<file path="config.mk">
export PLATFORM = asap7
export DESIGN_NAME = branch_ctrl_unit
export DESIGN_NICKNAME = d
export VERILOG_FILES = /design/src/rtl/branch_ctrl_unit.sv
export SDC_FILE = /design/constraint.sdc
export NUM_CORES = 1
export LEC_CHECK = 0
export BUFFER_PORTS_ARGS = -buffer_cell BUFx2_ASAP7_75t_R
export CAP_MARGIN = 20
export CORE_MARGIN = 0.5
export CORE_UTILIZATION = 45
export CORNER = WC
export CTS_CLUSTER_DIAMETER = 25
export DETAILED_ROUTE_END_ITERATION = 12
export GPL_TIMING_DRIVEN = 0
export PLACE_DENSITY = 0.65
export REMOVE_ABC_BUFFERS = 1
export SETUP_SLACK_MARGIN = 20.0
export SYNTH_ARGS = -nofsm -noshare
export SYNTH_HDL_FRONTEND = slang
export SYNTH_SLANG_ARGS = --single-unit
</file>
<file path="constraint.sdc">
# times in ps, capacitances in fF
create_clock -name clk -period 925 [get_ports clk]
set_input_delay 92.5 -clock clk [delete_from_list [all_inputs] [get_ports clk]]
set_output_delay 92.5 -clock clk [all_outputs]
set_load 1 [all_outputs]
</file>
<file path="src/rtl/branch_ctrl_unit.sv">
// Execute-stage branch/call/return controller with a hardware return-address stack.
// Resolves branches on latched ALU flags and issues a registered PC redirect to fetch.
module branch_ctrl_unit #(
    parameter int unsigned DEPTH  = 8,
    parameter logic [31:0] VECTOR = 32'h0000_0100
) (
    input  logic        clk,
    input  logic        rst_n,
    input  logic        valid,
    input  logic [4:0]  opcode,
    input  logic [1:0]  cond,
    input  logic [1:0]  alu_flags,
    input  logic [31:0] pc_plus1,
    input  logic [31:0] target,
    input  logic        irq_take,
    input  logic [31:0] irq_ret_pc,
    output logic        redirect,
    output logic [31:0] redirect_pc,
    output logic [1:0]  flags_q,
    output logic        stk_empty,
    output logic        stk_full,
    output logic        stk_err
);

    localparam int unsigned AW = $clog2(DEPTH);
    localparam int unsigned PW = AW + 1;

    localparam logic [4:0] OpBr   = 5'b00001;
    localparam logic [4:0] OpCmp  = 5'b10010;
    localparam logic [4:0] OpCall = 5'b11001;
    localparam logic [4:0] OpRet  = 5'b11010;
    localparam logic [4:0] OpReti = 5'b11011;

    logic [31:0]   mem [DEPTH];
    logic [PW-1:0] sp_q, sp_d;
    logic [1:0]    shadow_q, shadow_d;
    logic [1:0]    flags_d;
    logic          redirect_d;
    logic [31:0]   redirect_pc_d;
    logic          err_d;
    logic          push_en;
    logic [31:0]   push_data;
    logic          is_full, is_empty;
    logic [AW-1:0] top_idx;
    logic          flag_n, flag_z, taken;

    always_comb begin
        is_full  = (sp_q == PW'(DEPTH));
        is_empty = (sp_q == '0);
        top_idx  = sp_q[AW-1:0] - AW'(1);
        flag_n   = flags_q[1];
        flag_z   = flags_q[0];
        case (cond)
            2'b00:   taken = flag_z;
            2'b01:   taken = ~flag_z;
            2'b10:   taken = flag_n & ~flag_z;
            default: taken = ~flag_n & ~flag_z;
        endcase
    end

    always_comb begin
        sp_d          = sp_q;
        shadow_d      = shadow_q;
        flags_d       = flags_q;
        redirect_d    = 1'b0;
        redirect_pc_d = 32'h0;
        err_d         = stk_err;
        push_en       = 1'b0;
        push_data     = 32'h0;

        if (irq_take) begin
            // The EX instruction is dropped entirely; the controller replays it.
            redirect_d    = 1'b1;
            redirect_pc_d = VECTOR;
            shadow_d      = flags_q;
            push_data     = irq_ret_pc;
            if (is_full) begin
                err_d = 1'b1;
            end else begin
                push_en = 1'b1;
                sp_d    = sp_q + PW'(1);
            end
        end else if (valid) begin
            case (opcode)
                OpCmp: flags_d = alu_flags;
                OpBr: begin
                    redirect_d    = taken;
                    redirect_pc_d = taken ? target : 32'h0;
                end
                OpCall: begin
                    redirect_d    = 1'b1;
                    redirect_pc_d = target;
                    push_data     = pc_plus1;
                    if (is_full) begin
                        err_d = 1'b1;
                    end else begin
                        push_en = 1'b1;
                        sp_d    = sp_q + PW'(1);
                    end
                end
                OpRet, OpReti: begin
                    redirect_d = 1'b1;
                    if (opcode == OpReti) begin
                        flags_d = shadow_q;
                    end
                    if (is_empty) begin
                        err_d         = 1'b1;
                        redirect_pc_d = 32'h0;
                    end else begin
                        redirect_pc_d = mem[top_idx];
                        sp_d          = sp_q - PW'(1);
                    end
                end
                default: ;
            endcase
        end
    end

    always_ff @(posedge clk or negedge rst_n) begin
        if (!rst_n) begin
            sp_q        <= '0;
            shadow_q    <= 2'b00;
            flags_q     <= 2'b00;
            redirect    <= 1'b0;
            redirect_pc <= 32'h0;
            stk_err     <= 1'b0;
            stk_empty   <= 1'b1;
            stk_full    <= 1'b0;
        end else begin
            sp_q        <= sp_d;
            shadow_q    <= shadow_d;
            flags_q     <= flags_d;
            redirect    <= redirect_d;
            redirect_pc <= redirect_pc_d;
            stk_err     <= err_d;
            stk_empty   <= (sp_d == '0);
            stk_full    <= (sp_d == PW'(DEPTH));
        end
    end

    // Stack storage needs no reset; contents are only read below the pointer.
    always_ff @(posedge clk) begin
        if (push_en) begin
            mem[sp_q[AW-1:0]] <= push_data;
        end
    end

endmodule

</file>
; Yosys cells after proc, flatten, opt, wreduce, memory -nomap -nowiden
; Memories as Yosys holds them, arrays and structs flattened.
; Index checks and enable logic that the tools add are counted.
[word_totals]
memories = 1
ram_bits = 256
regBits = 44
[memory_table]
columns = memory, words, word_bits, rd, rd_ports_with_merged_regs, wr, line
row1 = mem, 8, 32, 1, 0, 1, 34  ; logic [31:0] mem [DEPTH];
[classes]
eq_ne = 11
n_addsub = 3
muxes = 30
n_reduce_logical = 10
bitwise_logic = 5
[op_table]
columns = cell, n
row1 = two-way mux 32 bit, 7
row2 = one-hot mux 32 bit (3 select lines), 1
row3 = "== test 5 bit, second input constant", 4
row4 = two-way mux 4 bit, 4
row5 = two-way mux 1 bit, 12
row6 = "== test 4 bit, second input constant", 2
row7 = zero test 4 bit, 2
row8 = one-hot mux 4 bit (2 select lines), 1
row9 = "== test 5 x 1 -> 1 bit, second input constant", 1
row10 = "adder 4 x 1 -> 4 bit, second input constant", 1
row11 = one-hot mux 1 bit (2 select lines), 2
row12 = one-hot mux 2 bit (2 select lines), 1
row13 = AND reduction 4 bit, 1
row14 = nonzero test 2 bit, 2
row15 = "subtractor 4 x 1 -> 4 bit, second input constant", 1
row16 = "!= test 3 bit, second input constant", 1
row17 = NOT 1 bit, 3
row18 = one-hot mux 1 bit (3 select lines), 1
row19 = AND reduction 3 bit, 1
row20 = nonzero test 3 bit, 1
row21 = OR reduction 3 bit, 1
row22 = "subtractor 3 x 1 -> 3 bit, second input constant", 1
row23 = AND 1 bit, 2
row24 = "== test 2 x 1 -> 1 bit, second input constant", 1
row25 = 5 further kinds, 5

; Logic depth before layout (Yosys ltp)
; Gate-level depths: netlist of the first run.
[logic_depth]
word_depth = 7
depth_mapped = 9

; Worst setup path before layout of the first run
; OpenSTA, ideal clock, no wires.
[synth_timing]
path_kind = in2reg
startpoint = input opcode[2]
endpoint = memory mem[6][14]
setup_slack_ps = 510.0
t_arrival_ps = 386.4
required_ps = 896.4
stages = 8
setup_time_ps = 28.6
cell_sequence = INVx3 -> AND4x2 -> AOI21x1 -> OR4x1 -> BUFx6f -> BUFx12f -> NAND2x1 -> OA21x2
[synth_via]
elab_chain_cells = 6
[synth_rtl]
columns = item, line
row1 = from (decl), 10  ; input logic [4:0] opcode,
row2 = == test 5 bit (*), 84  ; case (opcode)
row3 = two-way mux 1 bit, 84
row4 = two-way mux 1 bit, 83  ; end else if (valid) begin
row5 = two-way mux 1 bit, 71  ; if (irq_take) begin
row6 = two-way mux 1 bit, 143  ; if (push_en) begin
row7 = two-way mux 1 bit (implied by the code), 144  ; mem[sp_q[AW-1:0]] <= push_data;
row8 = to (decl), 34
; Mark *: on every way between the ends. The rest lies on a longest branch, timed or not.

; Worst setup path in the final report of the first run
[layout_timing]
startpoint = register sp_q[0]
endpoint = memory mem[5][10]
[layout_via]
elab_chain_cells = 7
[layout_rtl]
columns = item, line
row1 = from (decl), 35  ; logic [PW-1:0] sp_q, sp_d;
row2 = from (signal assigned), 130  ; sp_q <= sp_d;
row3 = == test 4 bit, 48  ; is_full = (sp_q == PW'(DEPTH));
row4 = two-way mux 1 bit, "77, 94"
row5 = two-way mux 1 bit, 84
row6 = two-way mux 1 bit, 83
row7 = two-way mux 1 bit, 71
row8 = two-way mux 1 bit, 143
row9 = two-way mux 1 bit (implied by the code), 144
; Parallel ways exist; a longest one is shown, timed or not.

==> summary.txt, run 1 <==
clock tree buffer depth: 3
number of synthesized register bits: 300
crit path time final: 672 ps
clk_skew: 11.1 ps
global-route usage over all layers: 10.1%
Peak Freq: 1.49 GHz
Sw Ratio: 30.7%
final WL: 4.34 mm
area of the multi-input gates: 98.8 um2
Net Sw Power: 0.000484 W
PortBufs: 146
Pre-Repair DR Iteration Count: 4
Ports: 147
Routed WL per cell: 2.20 um
share of cells above drive strength 1: 40.6%
Crit. End Element: flop
Worst EP required: 1022 ps
async set or reset register ratio after synthesis: 14.7%
synthesized instance count: 1604
post-CTS sizing: 0
Final period util: 72.7%
Setup crit start kind: flop
Clock Power Share: 14.5%
register clock-pin slew on the reported worst setup and hold paths: 23 ps
# rows: 80
Arr. time, crit path: 769 ps
Layout area overhead: 13.6%
PwrDens: 6580 nW/um2
Max FO, Critical Path: 31
die width: 22.6 um
fill cell count: 2371
count of different cell masters after synthesis: 35
Yosys top cell area share: 35.4%
Root Driver: BUFx8
# hold bufs at CTS: 2
outcome: finished clean
unrepaired setup endpoints after global routing: no
vias per cell: 7.31
Reg area: 91.3 um2
register area share after synthesis: 43.3%
R2R Setup Slk: 253 ps
endpoints failing hold: 0
Leak Pwr: 2760 nW
most frequent CP cell: BUFx6f
H-tree depth: 1
Final WS setup: 253 ps
Congestion Overflow GR: 0
DP Worst Slack: 182 ps
Warnings, synthesis: 1
sequential cell fraction of total power: 41.4%
Max Slew Vio Count: 0
Slew @ Worst Pin: 269 ps
DRT iter0 DRCs: 219
# DRC: 0
Max rail drop VDD: 2200 uV
Mapped Area: 211 um2
HPWL Detailed: 3.03 mm
worst-skew pair later-pin latency: 123 ps
routability cong.: 0.525
M4 WL: 351 um
first-pass GRT wire length: 6.72 mm
vias in the first global route: 13000
vias after detailed routing: 14400
core area: 467 um2
clock buffer count from CTS: 18
top cells by area, synth: DFFHQNx1, NAND2x1, OA21x2
HP Class: input port to async pin
max incr delay on CP: 135 ps
die area: 513 um2
Max Cap Viol: 0
Post CTS Setup Buffer Count: 0
Crit Path Class: flop to flop
largest area contributor in the netlist: DFFHQNx1
final non-filler cell total: 1973
post-route ant nets: 0
largest net degree at the start of global routing: 39
RR Startpoint: sp_q[0]$_DFF_PN0_
M2 WL: 1.87 mm
CP Cell Sequence: BUFx6f > BUFx6f > INVx3 > BUFx16f > NAND2x1 > OR3x1 > BUFx6f > BUFx6f > BUFx6f > BUFx6f > NAND2x1 > OA21x2
n_diodes: 0
placed insts: 1939
reg2reg end: mem[5][10]$_DFFE_PP_
number of nets in the layout: 1910
Slowest cell on crit path: DFFASRHQNx1
FF-to-FF path depth: 12
M3 WL: 2.04 mm
Logic pwr share: 44.1%
Die H: 22.6 um
synthesized area per cell: 0.131 um2
Int Power: 0.00109 W
TritonCTS clock tree: built
CTS Sinks: 300
hold_ws: 14.3 ps
# setup viols final: 0
Initial Util: 45.2%
worst rel slew slack: 15.8%
Most used DFF post-synth: DFFHQNx1
critical path, delay by kind of cell (launching register included):
| kind | cells | cell delay [ps] |
|---|---|---|
| AO/OA/AOI/OAI | 1 | 34 |
| AND/OR/NAND/NOR | 3 | 124 |
| flip-flops | 1 | 135 |
| buffers and inverters | 8 | 332 |
area by class of cell:
type	count	area share (%)
inverter	182	3.36
sequential	300	38.1
tap	160	1.95
multi-input combinational	999	41.2
tie	44	0.804
clock inverter	2	0.0609
clock buffer	30	3.01
timing repair buffer	256	11.4
per-stage QoR:
stage / power [W] / area (um2) / utilization [%] / TNS [ps]
after floorplan: 0.00124 / 200 / - / -315735
after global placement: 0.00126 / 215 / 46.2 / -442735
after detailed placement: 0.00135 / 232 / 49.7 / 0
after CTS: 0.00158 / 240 / 51.3 / 0
after global routing: 0.00163 / 240 / 51.3 / 0
final: 0.00158 / 240 / 51.3 / 0
synthesized netlist by cell type, types with 2 or more instances:
library cell and instances:
OA21x2 261, AO22x1 29, AOI21x1 3, XNOR2x2 6
BUFx2 66, AO32x1 32, DFFHQNx1 256, OA211x2 129
BUFx4f 11, AOI221x1 3, INVx1 178, OR4x1 3
AND2x2 36, DFFASRHQNx1 44, AND5x1 2, AO21x1 9
BUFx12f 9, INVx2 3, OR3x1 70, AND3x1 8
AND4x1 3, AO22x2 3, NAND2x1 390, BUFx6f 19
BUFx3 17, OR2x2 5
layout by cell type, fill, tap and decap left out, types with 2 or more instances in the layout:
| cell type | count |
|---|---|
| AND2x2 | 36 |
| AND3x1 | 8 |
| AND4x1 | 3 |
| AND5x1 | 2 |
| AO21x1 | 8 |
| AO22x1 | 29 |
| AO22x2 | 3 |
| AO32x1 | 32 |
| AOI21x1 | 3 |
| AOI221x1 | 3 |
| BUFx10 | 6 |
| BUFx12 | 4 |
| BUFx16f | 18 |
| BUFx2 | 151 |
| BUFx4f | 2 |
| BUFx6f | 100 |
| BUFx8 | 3 |
| DFFASRHQNx1 | 44 |
| DFFHQNx1 | 256 |
| INVx1 | 178 |
| INVx2 | 2 |
| INVx3 | 4 |
| NAND2x1 | 390 |
| OA211x2 | 129 |
| OA21x2 | 261 |
| OR2x2 | 5 |
| OR3x1 | 70 |
| OR4x1 | 3 |
| TIEHIx1 | 44 |
| XNOR2x2 | 6 |
state kept, by name, indices dropped and copies added, names as in the netlist:
signal and flops:
stk_err 1, redirect_pc 32, mem 256, shadow_q 2, flags_q 2, stk_full 1, stk_empty 1, sp_q 4
redirect 1
cells by family after synthesis:
group,Yosys count,share of synthesized area (%)
compound gates,473,24.7
xor+xnor,6,0.456
buf+inv,304,9.84
flops,300,43.3
other cells,1,0.0207
simple gates,520,21.7
metal layers:
metal / track usage [%] / part of all wire (%)
M2: 26.5 / 43
M3: 20.2 / 47
M4: 1.47 / 8.1
M5: 1.10 / 1.8
M6: 0 / 0
M7: 0 / 0
how the worst max path moves through the flow:
stage                                 start                    to  slack, ps
final                     sp_q[0]$_DFF_PN0_  mem[5][10]$_DFFE_PP_        253
after global routing      sp_q[0]$_DFF_PN0_  mem[5][14]$_DFFE_PP_        237
after CTS                 sp_q[0]$_DFF_PN0_  mem[5][22]$_DFFE_PP_        264
after detailed placement           irq_take  mem[6][26]$_DFFE_PP_        182
after global placement    sp_q[1]$_DFF_PN0_   stk_empty$_DFF_PN1_      -1756
after floorplan           sp_q[1]$_DFF_PN0_   stk_empty$_DFF_PN1_      -1281
power groups by stage:
stage | registers, W | clock network [W] | logic, W
floorplan | 0.000680 | 0 | 0.000558
global placement | 0.000682 | 0 | 0.000579
detailed placement | 0.000662 | 0 | 0.000692
CTS | 0.000653 | 0.000231 | 0.000697
global route | 0.000661 | 0.000239 | 0.000733
finish | 0.000652 | 0.000228 | 0.000696
Power figures use the tool's default switching activity.
==> run 2: changes to the inputs <==
--- a/config.mk
+++ b/config.mk
@@ -5,6 +5,7 @@
 export SDC_FILE = /design/constraint.sdc
 export NUM_CORES = 1
 export LEC_CHECK = 0
+export ABC_AREA = 1
 export BUFFER_PORTS_ARGS = -buffer_cell BUFx2_ASAP7_75t_R
 export CAP_MARGIN = 20
 export CORE_MARGIN = 0.5
@@ -13,7 +14,6 @@
 export CTS_CLUSTER_DIAMETER = 25
 export DETAILED_ROUTE_END_ITERATION = 12
 export GPL_TIMING_DRIVEN = 0
-export PLACE_DENSITY = 0.65
 export REMOVE_ABC_BUFFERS = 1
 export SETUP_SLACK_MARGIN = 20.0
 export SYNTH_ARGS = -nofsm -noshare
==> constraint.sdc (replaced) <==
# times in ps, capacitances in fF
create_clock -name clk -period 680 [get_ports clk]
set_input_delay 68 -clock clk [delete_from_list [all_inputs] [get_ports clk]]
set_output_delay 68 -clock clk [all_outputs]
set_load 1 [all_outputs]
==> run 2 against run 1 <==
- wire length up 6.9%
- worst setup slack worse by 210 ps
- hold slack worse by 10 ps
- synthesized area up 7.5%
- register-to-register slack worse by 210 ps
- clock power up 33%
- combinational power up 22%
- highest routed layer unchanged
- sequential share of layout area down 3.0 points
- final cell count up 11%
- die area up 7.1%
==> summary.txt, run 2 <==
Max Cap Viol: 0 (unchanged)
Synth top cells by count: INVx1, OAI21x1, DFFHQNx1
highest-count cells in the layout ignoring fill and taps: INVx1, OAI21x1, DFFHQNx1
fill cell count: 2547 (+7.4%)
core area: 495 um2 (+6.1%)
CTS Sinks: 300 (unchanged)
Leak Pwr: 3060 nW (+11%)
DRT iter0 DRCs: 187 (-15%)
Routed WL per cell: 2.12 um (-3.6%)
TritonCTS clock tree: built
Max rail drop VDD: 2510 uV (+14%)
clk_skew: 12.1 ps (+0.984 ps)
Peak Freq: 1.57 GHz (+5.5%)
Congestion Overflow GR: 0 (unchanged)
largest net degree at the start of global routing: 35 (-10%)
worst-skew pair later-pin latency: 125 ps (+2 ps)
number of synthesized register bits: 300 (unchanged)
clock buffer count from CTS: 19 (+1)
Crit Path Class: flop to flop
end of the critical path: mem[3][31]$_DFFE_PP_
Warnings, synthesis: 1 (unchanged)
vias per cell: 6.99 (-4.4%)
post-route ant nets: 0 (unchanged)
H-tree depth: 1 (unchanged)
endpoints failing hold: 0 (unchanged)
RR Startpoint: sp_q[0]$_DFF_PN0_
Ports: 147 (unchanged)
Root Driver: BUFx8
Initial Util: 45.8% (+0.59 points)
Layout area overhead: 14.7%
Worst EP required: 774 ps (-248 ps)
crit path time final: 637 ps (-34.8 ps)
Mapped Area: 227 um2 (+7.5%)
R2R Setup Slk: 43 ps (-210 ps)
async set or reset register ratio after synthesis: 14.7% (unchanged)
number of nets in the layout: 2120 (+11%)
routability cong.: 0.525 (about the same)
placed insts: 2101 (+8.4%)
register clock-pin slew on the reported worst setup and hold paths: 24 ps (about the same)
Yosys top cell area share: 32.9% (-2.5 points)
synthesized instance count: 1798 (+12%)
Worst Setup SP: sp_q[0]$_DFF_PN0_
PortBufs: 146 (unchanged)
register area share after synthesis: 40.3% (-3.0 points)
HP Class: input port to flop
FF-to-FF path depth: 13 (+1)
first-pass GRT wire length: 7.29 mm (+8.5%)
most common cell after layout, fill and taps aside: INVx1
die width: 23.4 um (+3.5%)
top cells by area, synth: DFFHQNx1, OAI21x1, NAND2x1
# rows: 82 (+2.5%)
Setup crit start kind: flop
Max Slew Vio Count: 0 (unchanged)
final non-filler cell total: 2187 (+11%)
n_diodes: 0 (unchanged)
reg2reg end: mem[3][31]$_DFFE_PP_
global-route usage over all layers: 10.2% (+0.10 points)
synthesized area per cell: 0.126 um2 (-4.1%)
Crit. End Element: flop
Final period util: 93.7% (+21 points)
DP Worst Slack: -47.6 ps (-229 ps)
Slew @ Worst Pin: 298 ps (+28.9 ps)
die area: 549 um2 (+7.1%)
Max FO, Critical Path: 15 (-52%)
# DRC: 0 (unchanged)
worst rel slew slack: 6.80% (-9.0 points)
most frequent cell after synthesis: INVx1
final WL: 4.64 mm (+6.9%)
share of cells above drive strength 1: 19.5% (-21 points)
clock tree buffer depth: 3 (unchanged)
Arr. time, crit path: 732 ps (-38 ps)
vias after detailed routing: 15300 (+6.0%)
outcome: finished clean
max reg flops: 256 (unchanged)
vias in the first global route: 14100 (+8.1%)
Final WS setup: 42.7 ps (-210 ps)
Pre-Repair DR Iteration Count: 4 (unchanged)
unrepaired setup endpoints after global routing: no
Worst Min Path Start: target[17]
PwrDens: 7310 nW/um2 (+11%)
HPWL Detailed: 3.41 mm (+12%)
count of different cell masters after synthesis: 30 (-14%)
Most used DFF post-synth: DFFHQNx1
Die H: 23.4 um (+3.5%)
largest area contributor in the netlist: DFFHQNx1
# setup viols final: 0 (unchanged)
[run 2: through the flow]
| step | hold slack, ps | utilization (%) | power [W] | area [um2] | setup TNS (ps) |
|---|---|---|---|---|---|
| 4_1_cts | 0.288 | 52.5 | 0.00191 | 260 | 0 |
| 3_5_place_dp | 75.4 | 50.3 | 0.00161 | 249 | -929 |
| 5_1_grt | 0.567 | 52.5 | 0.00198 | 260 | 0 |
| 3_3_place_gp | 82.4 | 46.6 | 0.00153 | 231 | -148517 |
| 6_report | 4.00 | 52.5 | 0.00190 | 260 | 0 |
| 2_1_floorplan | 25.2 | - | 0.00141 | 215 | -63415 |
[run 2: area by class of cell]
class	instances	area (um2)	area share [%]
multi-input combinational	993	107	41.0
inverter	354	15.8	6.06
tap	164	4.78	1.84
clock buffer	29	6.63	2.55
tie	44	1.92	0.740
timing repair buffer	299	32.4	12.5
clock inverter	4	0.598	0.230
sequential	300	91.3	35.1
[run 2: report_power, final]
part           switching (W)  internal [W]
sequential         0.0000434      0.000702
clock               0.000144      0.000159
combinational       0.000492      0.000358
total               0.000680       0.00122
[run 2: per-layer routing]
metal,global-route usage (%),routed length [um],vias to the layer above
M5,1.34,89,0
M3,21.1,2270,606
M6,0,0,0
M4,1.63,283,97
M7,0,0,-
M1,-,-,6061
M2,25.5,1990,8514
[run 2: worst min-delay path by stage]
stage	end	slack (ps)	cells past startpoint
global route	redirect_pc[17]$_DFF_PN0_	0.6	4
global placement	stk_err$_DFFE_PN0P_	82	1
CTS	redirect_pc[0]$_DFF_PN0_	0.3	4
finish	redirect_pc[17]$_DFF_PN0_	4	4
detailed placement	redirect_pc[29]$_DFF_PN0_	75	1
floorplan	stk_empty$_DFF_PN1_	25	0
[run 2: kinds of logic after synthesis]
logic type	after synthesis	share of synthesized area, %
compound gates	600	31.0
xor+xnor	5	0.354
buf+inv	504	12.7
flops	300	40.3
other cells	1	0.0193
simple gates	388	15.6
[run 2: worst max-delay path, stage by stage, from the launching register on]
cell	delay, ps
DFFASRHQNx1	110
NAND2x2	47
INVx3	25
AND3x1	42
INVx1	39
NAND3x2	25
BUFx12	56
BUFx12f	39
INVx3	25
NAND2x2	40
BUFx6f	48
BUFx6f	39
BUFx6f	37
OAI21x1	20
[run 2: timing repair]
action	CTS	global route
pin swaps	1	0
hold buffers	45	4
setup buffers	4	0
endpoints found under the setup margin	51	8
cloned	0	0
hold endpoints to repair	57	4
resized for setup	1	2
